The PDK used here is ASAP7 with modified .lib files: the timing, capacitance and power values were changed, while the .lef, .gds and wire RC files are unchanged. All results below are for the modified .lib, and differ from what the original PDK gives.

<file path="src/rtl/store_unit.sv">
// store_unit: RISC-V style sb/sh/sw store unit with alignment checking and memory handshake
module store_unit (
  input  logic        clk,
  input  logic        rst,
  input  logic        req_valid,
  output logic        req_ready,
  input  logic [1:0]  req_size,
  input  logic [31:0] req_addr,
  input  logic [31:0] req_data,
  output logic        mem_en,
  output logic [3:0]  mem_we,
  output logic [31:0] mem_addr,
  output logic [31:0] mem_wdata,
  input  logic        mem_ack,
  output logic        done,
  output logic        addr_err,
  output logic [31:0] err_addr,
  output logic        busy
);
  typedef enum logic [1:0] {IDLE, ISSUE, RESP, ERR} state_t;
  state_t state, state_next;
  logic [1:0] size_q;
  logic [31:0] addr_q, data_q;
  logic bad, accept;
  always_comb begin
    accept = req_valid & state == IDLE;
    bad = req_size == 2'b11 | (req_size == 2'b01 & req_addr[0]) | (req_size == 2'b10 & req_addr[1:0] != 2'b00);
  end
  always_ff @(posedge clk)
    if (rst) state <= IDLE;
    else state <= state_next;
  always_comb
    state_next = state == IDLE ? (accept ? (bad ? ERR : ISSUE) : IDLE) :
                 state == ISSUE ? (mem_ack ? RESP : ISSUE) : IDLE;
  always_ff @(posedge clk)
    if (rst) begin
      size_q <= '0;
      addr_q <= '0;
      data_q <= '0;
      err_addr <= '0;
    end else begin
      if (accept) begin
        size_q <= req_size;
        addr_q <= req_addr;
        data_q <= req_data;
      end
      if (accept & bad) err_addr <= req_addr;
    end
  always_comb begin
    req_ready = state == IDLE;
    busy = state != IDLE;
    mem_en = state == ISSUE;
    done = state == RESP;
    addr_err = state == ERR;
    mem_addr = {addr_q[31:2], 2'b00};
    mem_we = state != ISSUE ? 4'b0000 :
             size_q == 2'b00 ? 4'b0001 << addr_q[1:0] :
             size_q == 2'b01 ? (addr_q[1] ? 4'b1100 : 4'b0011) : 4'b1111;
    mem_wdata = size_q == 2'b00 ? {4{data_q[7:0]}} :
                size_q == 2'b01 ? {2{data_q[15:0]}} : data_q;
  end
endmodule

</file>
<file path="config.mk">
export PLATFORM = asap7
export DESIGN_NAME = store_unit
export DESIGN_NICKNAME = d
export VERILOG_FILES = /design/src/rtl/store_unit.sv
export SDC_FILE = /design/constraint.sdc
export NUM_CORES = 1
export LEC_CHECK = 0
export BC_NLDM_LIB_FILES = /design/modified/asap7sc7p5t_AO_RVT_FF_nldm_211120.lib /design/modified/asap7sc7p5t_INVBUF_RVT_FF_nldm_220122.lib /design/modified/asap7sc7p5t_OA_RVT_FF_nldm_211120.lib /design/modified/asap7sc7p5t_SIMPLE_RVT_FF_nldm_211120.lib /design/modified/asap7sc7p5t_SEQ_RVT_FF_nldm_220123.lib
export BUFFER_PORTS_ARGS = -buffer_cell BUFx3_ASAP7_75t_R
export CORE_MARGIN = 2.5
export CORE_UTILIZATION = 30
export CORNER = BC
export CTS_CLUSTER_DIAMETER = 25
export CTS_CLUSTER_SIZE = 40
export DETAILED_ROUTE_END_ITERATION = 7
export PLACE_DENSITY = 0.52
export SLEW_MARGIN = 20
export SYNTH_ARGS = -nofsm -noshare
export SYNTH_HDL_FRONTEND = slang
export SYNTH_SLANG_ARGS = --single-unit
</file>
<file path="constraint.sdc">
# times in ps, capacitances in fF
create_clock -name clk -period 227 [get_ports clk]
set_clock_uncertainty 15 [all_clocks]
set_input_delay 68.1 -clock clk [delete_from_list [all_inputs] [get_ports clk]]
set_output_delay 68.1 -clock clk [all_outputs]
set_load 0.5 [all_outputs]
</file>
<file path="asap7_excerpts/config.mk">
# From asap7/config.mk (excerpt)
# A value set with ?= is a default, which the design's own settings replace.
export DONT_USE_CELLS          = *x1p*_ASAP7* *xp*_ASAP7*
export DONT_USE_CELLS          += SDF* ICG*
export IO_PLACER_H             ?= M4
export IO_PLACER_V             ?= M5
export MIN_ROUTING_LAYER       ?= M2
export MIN_CLK_ROUTING_LAYER   ?= M4
export MAX_ROUTING_LAYER       ?= M7
</file>
<file path="asap7_excerpts/tech.lef">
# From asap7/lef/asap7_tech_1x_201209.lef (excerpt)
LAYER M1
  TYPE ROUTING ;
  DIRECTION VERTICAL ;
  PITCH 0.036 ;
  WIDTH 0.018 ;
END M1
LAYER M2
  TYPE ROUTING ;
  DIRECTION HORIZONTAL ;
  WIDTH 0.018 ;
  PITCH 0.045 0.036 ;
END M2
LAYER M3
  TYPE ROUTING ;
  DIRECTION VERTICAL ;
  PITCH 0.036 ;
  WIDTH 0.018 ;
END M3
LAYER M4
  TYPE ROUTING ;
  DIRECTION HORIZONTAL ;
  PITCH 0.048 ;
  WIDTH 0.024 ;
END M4
LAYER M5
  TYPE ROUTING ;
  DIRECTION VERTICAL ;
  PITCH 0.048 ;
  WIDTH 0.024 ;
END M5
LAYER M6
  TYPE ROUTING ;
  DIRECTION HORIZONTAL ;
  PITCH 0.064 ;
  WIDTH 0.032 ;
END M6
LAYER M7
  TYPE ROUTING ;
  DIRECTION VERTICAL ;
  PITCH 0.064 ;
  WIDTH 0.032 ;
  TYPE ROUTING ;
  DIRECTION VERTICAL ;
END M7
# From asap7/lef/asap7sc7p5t_28_R_1x_220121a.lef (excerpt)
SITE asap7sc7p5t
  CLASS CORE ;
  SIZE 0.054 BY 0.270 ;
END asap7sc7p5t
</file>
<file path="asap7_excerpts/setRC.tcl">
# From asap7/setRC.tcl (excerpt)
# Resistance in kohm and capacitance in fF, per um of wire. Final timing uses extracted values instead.
set_layer_rc -layer M2 -resistance 4.62311E-02 -capacitance 1.84542E-01
set_layer_rc -layer M3 -resistance 3.63251E-02 -capacitance 1.53955E-01
set_layer_rc -layer M4 -resistance 2.03083E-02 -capacitance 1.89434E-01
set_layer_rc -layer M5 -resistance 1.93005E-02 -capacitance 1.71593E-01
set_layer_rc -layer M6 -resistance 1.18619E-02 -capacitance 1.76146E-01
set_layer_rc -layer M7 -resistance 1.25311E-02 -capacitance 1.47030E-01
set_wire_rc -signal -resistance 3.23151E-02 -capacitance 1.73323E-01
set_wire_rc -clock -resistance 5.13971E-02 -capacitance 1.44549E-01
</file>
<file path="asap7_excerpts/modified/cells.lib">
/* modified .lib: these are not the original PDK's values */
/* Excerpt of the modified library that the flow read. It holds, for a selection of cell families,
   the type with the most total area after synthesis (run 1). Some cells of the worst setup path
   after synthesis (run 1) are included. Delay tables are given for some arcs of that path, cut to
   the rows and columns near its slews and loads. Of an arc's conditions, only those that set its
   delay on the path are kept. The other tables are samples, cut to their first index points. All
   files have the units and conditions of the first. Other cells, attributes and tables are omitted.
   */
/* /design/modified/asap7sc7p5t_AO_RVT_FF_nldm_211120.lib (modified) */
library (asap7sc7p5t_AO_RVT_FF_nldm_211120) {
  delay_model : table_lookup;
  capacitive_load_unit (1,ff);
  leakage_power_unit : "1pW";
  time_unit : "1ps";
  voltage_unit : "1V";
  input_threshold_pct_fall : 50;
  input_threshold_pct_rise : 50;
  nom_voltage : 0.77;
  output_threshold_pct_fall : 50;
  output_threshold_pct_rise : 50;
  slew_lower_threshold_pct_fall : 10;
  slew_lower_threshold_pct_rise : 10;
  slew_upper_threshold_pct_fall : 90;
  slew_upper_threshold_pct_rise : 90;
  lu_table_template (delay_template_7x7_x1) {
    variable_1 : input_net_transition;
    variable_2 : total_output_net_capacitance;
  }
  cell (AO21x1_ASAP7_75t_R) {
    area : 0.08748;
    leakage_power () {
      value : 141.066;
    }
    pin (Y) {
      direction : output;
      function : "(A1 * A2) + (B)";
      timing () {
        related_pin : "A2";
        timing_sense : positive_unate;
        timing_type : combinational;
        cell_rise (delay_template_7x7_x1) {
          index_1 ("5, 10");
          index_2 ("0.72, 1.44");
          values ( \
            "8.17773, 9.67619", \
            "9.09018, 10.5866" \
          );
        }
      }
    }
    pin (A1) {
      direction : input;
      capacitance : 0.632408;
    }
    pin (A2) {
      direction : input;
      capacitance : 0.646856;
    }
    pin (B) {
      direction : input;
      capacitance : 0.647152;
    }
  }
}
/* /design/modified/asap7sc7p5t_INVBUF_RVT_FF_nldm_220122.lib (modified) */
library (asap7sc7p5t_INVBUF_RVT_FF_nldm_211120) {
  lu_table_template (delay_template_7x7_x1) {
    variable_1 : input_net_transition;
    variable_2 : total_output_net_capacitance;
  }
  power_lut_template (power_template_7x7_x1) {
    variable_1 : input_transition_time;
    variable_2 : total_output_net_capacitance;
  }
  cell (BUFx2_ASAP7_75t_R) {
    area : 0.0729;
    leakage_power () {
      value : 85.239;
    }
    pin (Y) {
      direction : output;
      function : "A";
      timing () {
        related_pin : "A";
        timing_sense : positive_unate;
        timing_type : combinational;
        cell_rise (delay_template_7x7_x1) {
          index_1 ("5, 10");
          index_2 ("1.44, 2.88, 5.76");
          values ( \
            "8.72644, 10.2991, 13.0879", \
            "9.775, 11.3437, 14.1341" \
          );
        }
      }
      internal_power () {
        related_pin : "A";
        rise_power (power_template_7x7_x1) {
          index_1 ("5, 10");
          index_2 ("1.44, 2.88");
          values ( \
            "0.220801, 0.230877", \
            "0.214192, 0.222966" \
          );
        }
      }
    }
    pin (A) {
      direction : input;
      capacitance : 0.421241;
    }
  }
  cell (INVx1_ASAP7_75t_R) {
    area : 0.04374;
    leakage_power () {
      value : 36.204;
    }
    pin (Y) {
      direction : output;
      function : "!A";
      timing () {
        related_pin : "A";
        timing_sense : negative_unate;
        timing_type : combinational;
        cell_fall (delay_template_7x7_x1) {
          index_1 ("10, 20");
          index_2 ("5.76, 11.52");
          values ( \
            "15.2784, 26.5673", \
            "18.0618, 29.2701" \
          );
        }
      }
    }
    pin (A) {
      direction : input;
      capacitance : 0.683716;
    }
  }
}
/* /design/modified/asap7sc7p5t_OA_RVT_FF_nldm_211120.lib (modified) */
library (asap7sc7p5t_OA_RVT_FF_nldm_211120) {
  lu_table_template (delay_template_7x7_x1) {
    variable_1 : input_net_transition;
    variable_2 : total_output_net_capacitance;
  }
  power_lut_template (power_template_7x7_x1) {
    variable_1 : input_transition_time;
    variable_2 : total_output_net_capacitance;
  }
  cell (OA211x2_ASAP7_75t_R) {
    area : 0.11664;
    leakage_power () {
      value : 184.582;
    }
    pin (Y) {
      direction : output;
      function : "(A1 * B * C) + (A2 * B * C)";
      internal_power () {
        related_pin : "C";
        when : "(!A1 * A2 * B)";
        rise_power (power_template_7x7_x1) {
          index_1 ("5, 10, 20");
          index_2 ("1.44, 2.88, 5.76");
          values ( \
            "0.297501, 0.305279, 0.317249", \
            "0.294742, 0.302257, 0.31433", \
            "0.291318, 0.297666, 0.301368" \
          );
        }
      }
    }
    pin (A1) {
      direction : input;
      capacitance : 0.395051;
    }
    pin (A2) {
      direction : input;
      capacitance : 0.416406;
    }
    pin (B) {
      direction : input;
      capacitance : 0.319022;
    }
    pin (C) {
      direction : input;
      capacitance : 0.326501;
    }
  }
  cell (OA21x2_ASAP7_75t_R) {
    area : 0.10206;
    pin (Y) {
      direction : output;
      function : "(A1 * B) + (A2 * B)";
      timing () {
        related_pin : "B";
        timing_sense : positive_unate;
        timing_type : combinational;
        when : "(A1 * !A2)";
        cell_rise (delay_template_7x7_x1) {
          index_1 ("5, 10");
          index_2 ("1.44, 2.88");
          values ( \
            "16.8694, 19.5224", \
            "17.8242, 20.4755" \
          );
        }
      }
    }
    pin (A1) {
      direction : input;
      capacitance : 0.451401;
    }
    pin (A2) {
      direction : input;
      capacitance : 0.473398;
    }
    pin (B) {
      direction : input;
      capacitance : 0.464514;
    }
  }
}
/* /design/modified/asap7sc7p5t_SIMPLE_RVT_FF_nldm_211120.lib (modified) */
library (asap7sc7p5t_SIMPLE_RVT_FF_nldm_250407) {
  lu_table_template (delay_template_7x7) {
    variable_1 : input_net_transition;
    variable_2 : total_output_net_capacitance;
  }
  cell (AND3x1_ASAP7_75t_R) {
    area : 0.08748;
    cell_leakage_power : 60.6134;
    leakage_power () {
      value : 60.6134;
    }
    pin (Y) {
      direction : output;
      function : "(A * B * C)";
      timing () {
        related_pin : "A";
        timing_sense : positive_unate;
        timing_type : combinational;
        cell_rise (delay_template_7x7) {
          index_1 ("5, 10");
          index_2 ("0.72, 1.44");
          values ( \
            "10.9034, 12.6755", \
            "11.7726, 13.5349" \
          );
        }
      }
    }
    pin (A) {
      direction : input;
      capacitance : 0.646789;
    }
    pin (B) {
      direction : input;
      capacitance : 0.606323;
    }
    pin (C) {
      direction : input;
      capacitance : 0.638963;
    }
  }
  cell (NAND2x1_ASAP7_75t_R) {
    area : 0.08748;
    cell_leakage_power : 104.423;
    leakage_power () {
      value : 104.423;
    }
    pin (Y) {
      direction : output;
      function : "(!A) + (!B)";
      timing () {
        related_pin : "B";
        timing_sense : negative_unate;
        timing_type : combinational;
        cell_rise (delay_template_7x7) {
          index_1 ("10, 20");
          index_2 ("0.72, 1.44");
          values ( \
            "4.91644, 6.24733", \
            "6.32911, 8.0892" \
          );
        }
      }
    }
    pin (A) {
      direction : input;
      capacitance : 1.20846;
    }
    pin (B) {
      direction : input;
      capacitance : 1.21022;
    }
  }
  cell (NOR2x1_ASAP7_75t_R) {
    area : 0.08748;
    cell_leakage_power : 46.3316;
    leakage_power () {
      value : 46.3316;
    }
    pin (Y) {
      direction : output;
      function : "(!A * !B)";
      timing () {
        related_pin : "A";
        timing_sense : negative_unate;
        timing_type : combinational;
        cell_rise (delay_template_7x7) {
          index_1 ("5, 10");
          index_2 ("0.72, 1.44");
          values ( \
            "6.45256, 8.24906", \
            "7.61158, 9.46542" \
          );
        }
      }
    }
    pin (A) {
      direction : input;
      capacitance : 0.806186;
    }
    pin (B) {
      direction : input;
      capacitance : 0.817101;
    }
  }
  cell (OR2x2_ASAP7_75t_R) {
    area : 0.08748;
    cell_leakage_power : 167.674;
    leakage_power () {
      value : 167.674;
    }
    pin (Y) {
      direction : output;
      function : "(A) + (B)";
      timing () {
        related_pin : "A";
        timing_sense : positive_unate;
        timing_type : combinational;
        cell_rise (delay_template_7x7) {
          index_1 ("5, 10, 20");
          index_2 ("1.44, 2.88");
          values ( \
            "13.5695, 15.807", \
            "15.0522, 17.2839", \
            "17.8466, 20.0783" \
          );
        }
      }
    }
    pin (A) {
      direction : input;
      capacitance : 0.608566;
    }
    pin (B) {
      direction : input;
      capacitance : 0.606365;
    }
  }
  cell (TIELOx1_ASAP7_75t_R) {
    area : 0.04374;
    cell_leakage_power : 2.04931;
    leakage_power () {
      value : 2.04931;
    }
    pin (L) {
      direction : output;
      function : "0";
    }
  }
}
/* /design/modified/asap7sc7p5t_SEQ_RVT_FF_nldm_220123.lib (modified) */
library (asap7sc7p5t_SEQ_RVT_FF_nldm_220123) {
  lu_table_template (delay_template_7x7) {
    variable_1 : input_net_transition;
    variable_2 : total_output_net_capacitance;
  }
  power_lut_template (passive_power_template_7x1) {
    variable_1 : input_transition_time;
  }
  cell (DFFHQNx1_ASAP7_75t_R) {
    area : 0.2916;
    leakage_power () {
      value : 247.145;
    }
    pin (QN) {
      direction : output;
      function : "IQN";
      timing () {
        related_pin : "CLK";
        timing_sense : non_unate;
        timing_type : rising_edge;
        cell_rise (delay_template_7x7) {
          index_1 ("5, 10");
          index_2 ("0.72, 1.44");
          values ( \
            "21.9407, 24.106", \
            "22.9631, 25.1025" \
          );
        }
      }
    }
    pin (CLK) {
      direction : input;
      capacitance : 0.485469;
      internal_power () {
        when : "(!D * !QN)";
        fall_power (passive_power_template_7x1) {
          index_1 ("5, 10, 20");
          values ( \
            "0.715339, 0.709565, 0.704426" \
          );
        }
      }
    }
    pin (D) {
      direction : input;
      capacitance : 0.577855;
    }
    ff (IQN,IQNN) {
      clocked_on : "CLK";
      next_state : "!D";
    }
  }
}
</file>
# results with the modified .lib
# --- Use of the excerpt's cells after synthesis (run 1) ---
synth_cell_usage:
  columns: ["lib_cell", "n", "area_um2"]
  rows:
  - ["DFFHQNx1", 100, 29.160]
  - ["BUFx2", 161, 11.737]
  - ["OA211x2", 98, 11.431]
  - ["NAND2x1", 77, 6.736]
  - ["OR2x2", 47, 4.112]
  - ["INVx1", 89, 3.893]
  - ["OA21x2", 26, 2.654]
  - ["AO21x1", 13, 1.137]
  - ["NOR2x1", 11, 0.962]
  - ["AND3x1", 2, 0.175]
  - ["TIELOx1", 1, 0.044]
  - ["other types (8)", 23, 3.003]
  - ["total", 648, 75.043]

# --- Cell delays on the worst setup path before layout (run 1) ---
# OpenSTA, ideal clock, no wires.
synth_launch:
  kind: "reg2out"
  launch_clock_arrival_ps: 0.0
synth_arcs:
  columns: ["lib_cell", "pins", "edge_in_out", "in_slew_ps", "output_load_fF", "cell_delay_ps"]
  rows:
  - ["DFFHQNx1", "CLK -> QN", "rise -> rise", 0.0, 0.42, 20.0]
  - ["BUFx2", "A -> Y", "rise -> rise", 6.9, 4.48, 12.2]
  - ["INVx1", "A -> Y", "rise -> fall", 11.1, 8.89, 21.7]
  - ["BUFx2", "A -> Y", "fall -> fall", 38.1, 5.39, 19.2]
  - ["NAND2x1", "B -> Y", "fall -> rise", 11.7, 0.46, 4.7]
  - ["OA21x2", "B -> Y", "rise -> rise", 6.9, 0.65, 15.8]
  - ["AO21x1", "A2 -> Y", "rise -> rise", 6.7, 0.50, 8.0]
synth_path_end:
  arrival_ps: 101.6
  required_ps: 143.9
  path_slack_ps: 42.3

# results with the modified .lib
==> results of run 1 <==
## worst reg2reg max path: stages, from the launching register on
cell,delay [ps]
DFFHQNx1,41
NAND3x2,12
BUFx6f,14
OR2x2,56
OA211x2,26
## cells in the final DEF, fill, tap and decap left out, drive strengths merged
cell and count:
AND2 1, AO21 13, OR2 47, DFFHQN 100
AO221 1, BUF 198, INV 93, NAND2 77
OA21 26, OAI21 1, CKINVDC 1, AND3 2
NAND3 1, OA211 98, NOR2 11, TIELO 2
AOI21 4
## layout make-up
class / count / area [µm²]
Fill cell: 1191 / 159
Sequential cell: 100 / 29.2
Multi-Input combinational cell: 282 / 28.3
Timing Repair Buffer: 187 / 16.7
Inverter: 89 / 3.89
Tap cell: 114 / 3.32
Clock buffer: 11 / 1.21
Clock inverter: 5 / 0.685
Tie cell: 2 / 0.0875
## worst max path at each step
| stage | from | to | cells past startpoint |
|---|---|---|---|
| 2_1_floorplan | size_q[0] | mem_wdata[30] | 6 |
| 3_3_place_gp | req_valid | err_addr[7] | 6 |
| 3_5_place_dp | req_valid | err_addr[9] | 6 |
| 4_1_cts | size_q[0] | mem_wdata[24] | 6 |
| 5_1_grt | size_q[0] | mem_wdata[24] | 5 |
| 6_report | size_q[0] | mem_wdata[26] | 5 |
## flip-flops by register name, summed over array words and instances (netlist names)
register and count:
size_q 2, state 2, data_q 32, err_addr 32, addr_q 32
## per-stage QoR
| step | util, % | std cells | area, µm² |
|---|---|---|---|
| floorplan | - | 649 | 75.1 |
| global placement | 33.6 | 774 | 81.4 |
| detailed placement | 33.6 | 774 | 81.4 |
| CTS | 34.3 | 790 | 83.3 |
| global route | 34.3 | 790 | 83.3 |
| finish | 34.3 | 790 | 83.3 |
## kinds of logic (layout without fill, tap and decap cells)
family	after synthesis	count (layout)	synth area share, %
compound gates	143	143	21.3
other cells	1	2	0.0583
flops	100	100	38.9
buf+inv	265	292	23.4
simple gates	139	139	16.5
## power by group
group          total, mW  internal [mW]  switching [mW]
sequential         0.779          0.736          0.0429
clock              0.378          0.144           0.234
combinational      0.485          0.312           0.173
## repair_timing
action	CTS	global route
hold buffers	0	0
endpoints found under the hold margin	0	0
resized for setup	0	1
setup endpoints to repair	0	7
## synthesized netlist by cell type, drive strengths merged, types with 2 or more instances
master    n
DFFHQN  100
NAND2    77
BUF     176
NOR2     11
OA21     26
OA211    98
AOI21     4
AO21     13
OR2      47
INV      89
AND3      2
## layer usage
metal  global-route usage (%)  up-vias  share of wire, %
M7                          0        -                 0
M6                          0        0                 0
M5                       3.06        0               9.5
M4                       3.36      114                13
M3                       8.84      284                40
M2                       10.1     2579                37
M1                          -     1970                 -
==> run_results.csv, run 1 <==
group,metric,value,unit
outcome,status,"complete, no violations",
layout,antennaDiodeCount,0,
route,wl_per_cell,2.36,µm
cts,cts-buffers-inserted,9,
timing,finalCriticalPeriod,219,ps
floorplan,num_rows,57,
timing,hold_viol,0,
logic_synthesis,async_flop_share,0,%
worst_setup_path,r2r-start,"state[1]",
cts,cts-root-buf,"BUFx4",
timing,relSlewSlack,72.5,%
worst_setup_path,cp_max_fo,14,
cts,clock_path_buffers,2,
logic_synthesis,syn_area,75.0,µm²
logic_synthesis,yosysTopAreaCellShare,38.9,%
floorplan,dieWidth,20.8,µm
logic_synthesis,ys.flop_type,"DFFHQNx1",
placement,place.gp.congestion,0.521,
worst_setup_path,crit_arrival,136,ps
logic_synthesis,synth_cell_types,19,
worst_setup_path,reg2reg_slack,61,ps
power_and_ir_drop,p_leak,76.6,nW
timing,setup_tns,0,ps
logic_synthesis,seq_area_frac_synth,38.9,%
logic_synthesis,syn-instance-count,648,
cts,cts_sinks,100,
global_route,grt_max_degree,53,
placement,dpl.hpwl,1480,µm
worst_setup_path,critPathCaptureType,"output port",
power_and_ir_drop,power,1.64,mW
cts,htree_levels,3,
floorplan,die_h,20.8,µm
layout,nets,741,
logic_synthesis,synthTopCellsByArea,"DFFHQNx1 39%, BUFx2 16%, OA211x2 15%",
worst_setup_path,crit_slowest_cell,"DFFHQNx2",
route,wl,1860,µm
route,wl_m3,750,µm
floorplan,start_util,30.9,%
timing,clock.fmax,4560,MHz
worst_setup_path,timing.rr.end,"data_q[20]",
worst_setup_path,ff2ff_path_depth,4,
worst_setup_path,cp.required,144,ps
timing,post-route-period-util,96.7,%
floorplan,ios,175,
global_route,grt-ovfl-total,0,
route,num_vias,4947,
logic_synthesis,syn_avg_cell_area,0.116,µm²
route,viasPerCell,6.26,
floorplan,core_region_area,243,µm²
run,cap_violations,0,
hold_path,holdPathStages,3,
timing,setup_slack,7.50,ps
placement,port_buffers,172,
timing,maxSlewViolCount,0,
cts,cts_tree,"done",
route,drc,0,
layout,layout-drive-gt1-share,55.8,%
worst_setup_path,cp_top_family,"buffers and inverters",
logic_synthesis,yosys_register_bits,100,
floorplan,die-area,433,µm²
layout,areaGrowthSynthToFinish,11.1,%
worst_setup_path,critPathKind,"flip-flop to output port",
route,first_pass_iters,4,
route,final_antenna_net_count,0,
worst_setup_path,critPathLaunchType,"flip-flop",
timing,holdWs,22.3,ps
placement,place_worst_setup_slack,31.7,ps
route,m4_length,245,µm
global_route,grt_pass1_vias,4788,
worst_setup_path,slowest_delay,34,ps
global_route,grt_usage,5.10,%
hold_path,holdCritPathClass,"flip-flop to flip-flop",
timing,finalSetupViolCount,0,
timing,tightest_slew,87.9,ps
route,drtIter0Drc,93,
logic_synthesis,yosysTopAreaCell,"DFFHQNx1",
power_and_ir_drop,power_density,19700,mW/mm²
global_route,grt_pass1_wl,2750,µm
cts,cts_setup_buffers,0,
cts,clk_pin_slew_worst_paths,16,ps
worst_setup_path,critPathBufInv,3,
hold_path,min_to,"err_addr[0]",
logic_synthesis,ys_warn_count,1,
route,wl_m2,689,µm
worst_setup_path,crit_path_frequent_cell,"BUFx3",
power_and_ir_drop,irDropWorstVdd,3770,µV
timing,rsz0062_at_grt,"no",
worst_setup_path,worstPathCellList,"INVx1 > BUFx3 > OA21x2 > AO21x1 > BUFx3",
hold_path,hp-start,"err_addr[0]",
cts,clk_latency,32,ps
Note: power is estimated with default switching activity, not from simulation.
==> run 2: changes to the inputs <==
==> constraint.sdc (replaced) <==
# times in ps, capacitances in fF
create_clock -name clk -period 260 [get_ports clk]
set_clock_uncertainty 15 [all_clocks]
set_input_delay 78 -clock clk [delete_from_list [all_inputs] [get_ports clk]]
set_output_delay 78 -clock clk [all_outputs]
set_load 0.5 [all_outputs]
# results with the modified .lib
==> run_results.csv, run 2 (synthesis gave the netlist of run 1 again) <==
group,metric,value,unit
cts,cts_resized,0,
placement,place.gp.congestion,0.512,
timing,relSlewSlack,72.9,%
layout,antennaDiodeCount,0,
floorplan,num_rows,57,
power_and_ir_drop,irDropWorstVdd,3280,µV
floorplan,ios,175,
timing,post-route-period-util,90.3,%
global_route,grt_pass1_wl,2730,µm
power_and_ir_drop,power_density,17100,mW/mm²
hold_path,holdCritPathClass,"flip-flop to flip-flop",
worst_setup_path,cp_max_fo,12,
cts,clk_latency,32,ps
timing,holdWs,22.9,ps
timing,clock.fmax,4260,MHz
hold_path,hp-start,"err_addr[0]",
layout,nets,738,
worst_setup_path,cp-startpoint,"size_q[0]",
worst_setup_path,critPathCaptureType,"output port",
cts,cts-buffers-inserted,9,
timing,finalCriticalPeriod,235,ps
worst_setup_path,critPathLaunchType,"flip-flop",
cts,cts_tree,"done",
layout,layout_common_cells,"180 x BUFx3, 100 x DFFHQNx1, 98 x OA211x2",
worst_setup_path,crit_path_frequent_cell,"BUFx3",
floorplan,die-area,433,µm²
worst_setup_path,slowest_delay,34,ps
power_and_ir_drop,p_leak,76.1,nW
worst_setup_path,cp.required,167,ps
worst_setup_path,worstPathCellList,"INVx1 > BUFx3 > NAND2x1 > OA21x2 > AO21x1 > BUFx3",
timing,hold_viol,0,
route,drc,0,
floorplan,die_h,20.8,µm
layout,post-route-util,34.3,%
route,viasPerCell,6.18,
cts,clock_path_buffers,2,
timing,maxSlewViolCount,0,
cts,ctsHoldBuffers,0,
cts,htree_levels,3,
placement,port_buffers,172,
layout,ff_latch_area,29.2,µm²
floorplan,core_region_area,243,µm²
outcome,status,"complete, no violations",
cts,clk_pin_slew_worst_paths,16,ps
placement,place_worst_setup_slack,56.9,ps
layout,top_regs,"addr_q: 32 flops, data_q: 32 flops, err_addr: 32 flops",
worst_setup_path,critPathBufInv,3,
global_route,grt_usage,5.06,%
power_and_ir_drop,power,1.43,mW
layout,mostFrequentLayoutCell,"BUFx3",
cts,cts_sinks,100,
worst_setup_path,cp_top_family,"buffers and inverters",
route,final_antenna_net_count,0,
floorplan,dieWidth,20.8,µm
timing,setup_tns,0,ps
route,drtIter0Drc,157,
route,num_vias,4860,
route,wl,1850,µm
timing,tightest_slew,86.7,ps
global_route,grt_max_degree,48,
cts,cts_setup_buffers,0,
floorplan,start_util,30.9,%
worst_setup_path,crit_arrival,142,ps
layout,num-fill-cells,1181,
layout,areaGrowthSynthToFinish,10.9,%
worst_setup_path,crit_slowest_cell,"DFFHQNx1",
worst_setup_path,reg2reg_slack,88,ps
route,wl_per_cell,2.35,µm
worst_setup_path,r2r-start,"state[1]",
timing,rsz0062_at_grt,"no",
layout,multiInputGateArea,28.3,µm²
placement,dpl.hpwl,1460,µm
timing,finalSetupViolCount,0,
layout,layout-drive-gt1-share,55.4,%
timing,setup_slack,25.2,ps
cts,cts-root-buf,"BUFx4",
worst_setup_path,critPathKind,"flip-flop to output port",
global_route,grt-ovfl-total,0,
global_route,grt_pass1_vias,4649,
route,first_pass_iters,4,
run,cap_violations,0,
==> run 2: cell types whose count changed in the layout (fill, tap and decap cells not counted) <==
| cell | change |
|---|---|
| INVx4 | +1 |
| BUFx6f | -2 |
| BUFx3 | -2 |
| INVx5 | -1 |
| DFFHQNx1 | +1 |
| DFFHQNx2 | -1 |
| CKINVDCx5p33 | +1 |
| INVx3 | -1 |
| INVx6 | +1 |
==> run 2: where the power goes <==
group	total (mW)	switching, mW	internal, mW
combinational	0.422	0.151	0.271
clock	0.324	0.212	0.113
sequential	0.680	0.0376	0.643
==> run 2: stage by stage <==
stage,cell area (µm²),cells
after global routing,83.2,787
after detailed placement,81.2,771
after floorplan,75.1,649
after global placement,81.2,771
after CTS,83.2,787
final,83.2,787
==> run 2: cell type report <==
cell class                      count  area share, %
Multi-Input combinational cell    282           34.0
Clock buffer                       10           1.21
Tap cell                          114           4.00
Inverter                           89           4.68
Timing Repair Buffer              184           19.7
Tie cell                            2          0.105
Sequential cell                   100           35.0
Clock inverter                      6           1.24
==> run 2: worst min-delay path, stage by stage, from the launching register on <==
cell and delay (ps):
DFFHQNx1 23, INVx1 6, AO21x1 9, AND2x2 8
==> run 2: worst paths after layout <==
kind | endpoint | cells past startpoint
setup / recovery | mem_wdata[27] | 6
hold / removal | err_addr[0] | 3
setup reg to reg | err_addr[11] | 4
hold reg to reg | err_addr[0] | 3
==> run 2: metal layers <==
metal / wire [µm] / global-route usage (%) / vias up
M7: 0 / 0 / -
M6: 0 / 0 / 0
M5: 175 / 2.97 / 2
M4: 246 / 3.56 / 117
M3: 751 / 8.60 / 255
M2: 679 / 10.1 / 2522
M1: - / - / 1964
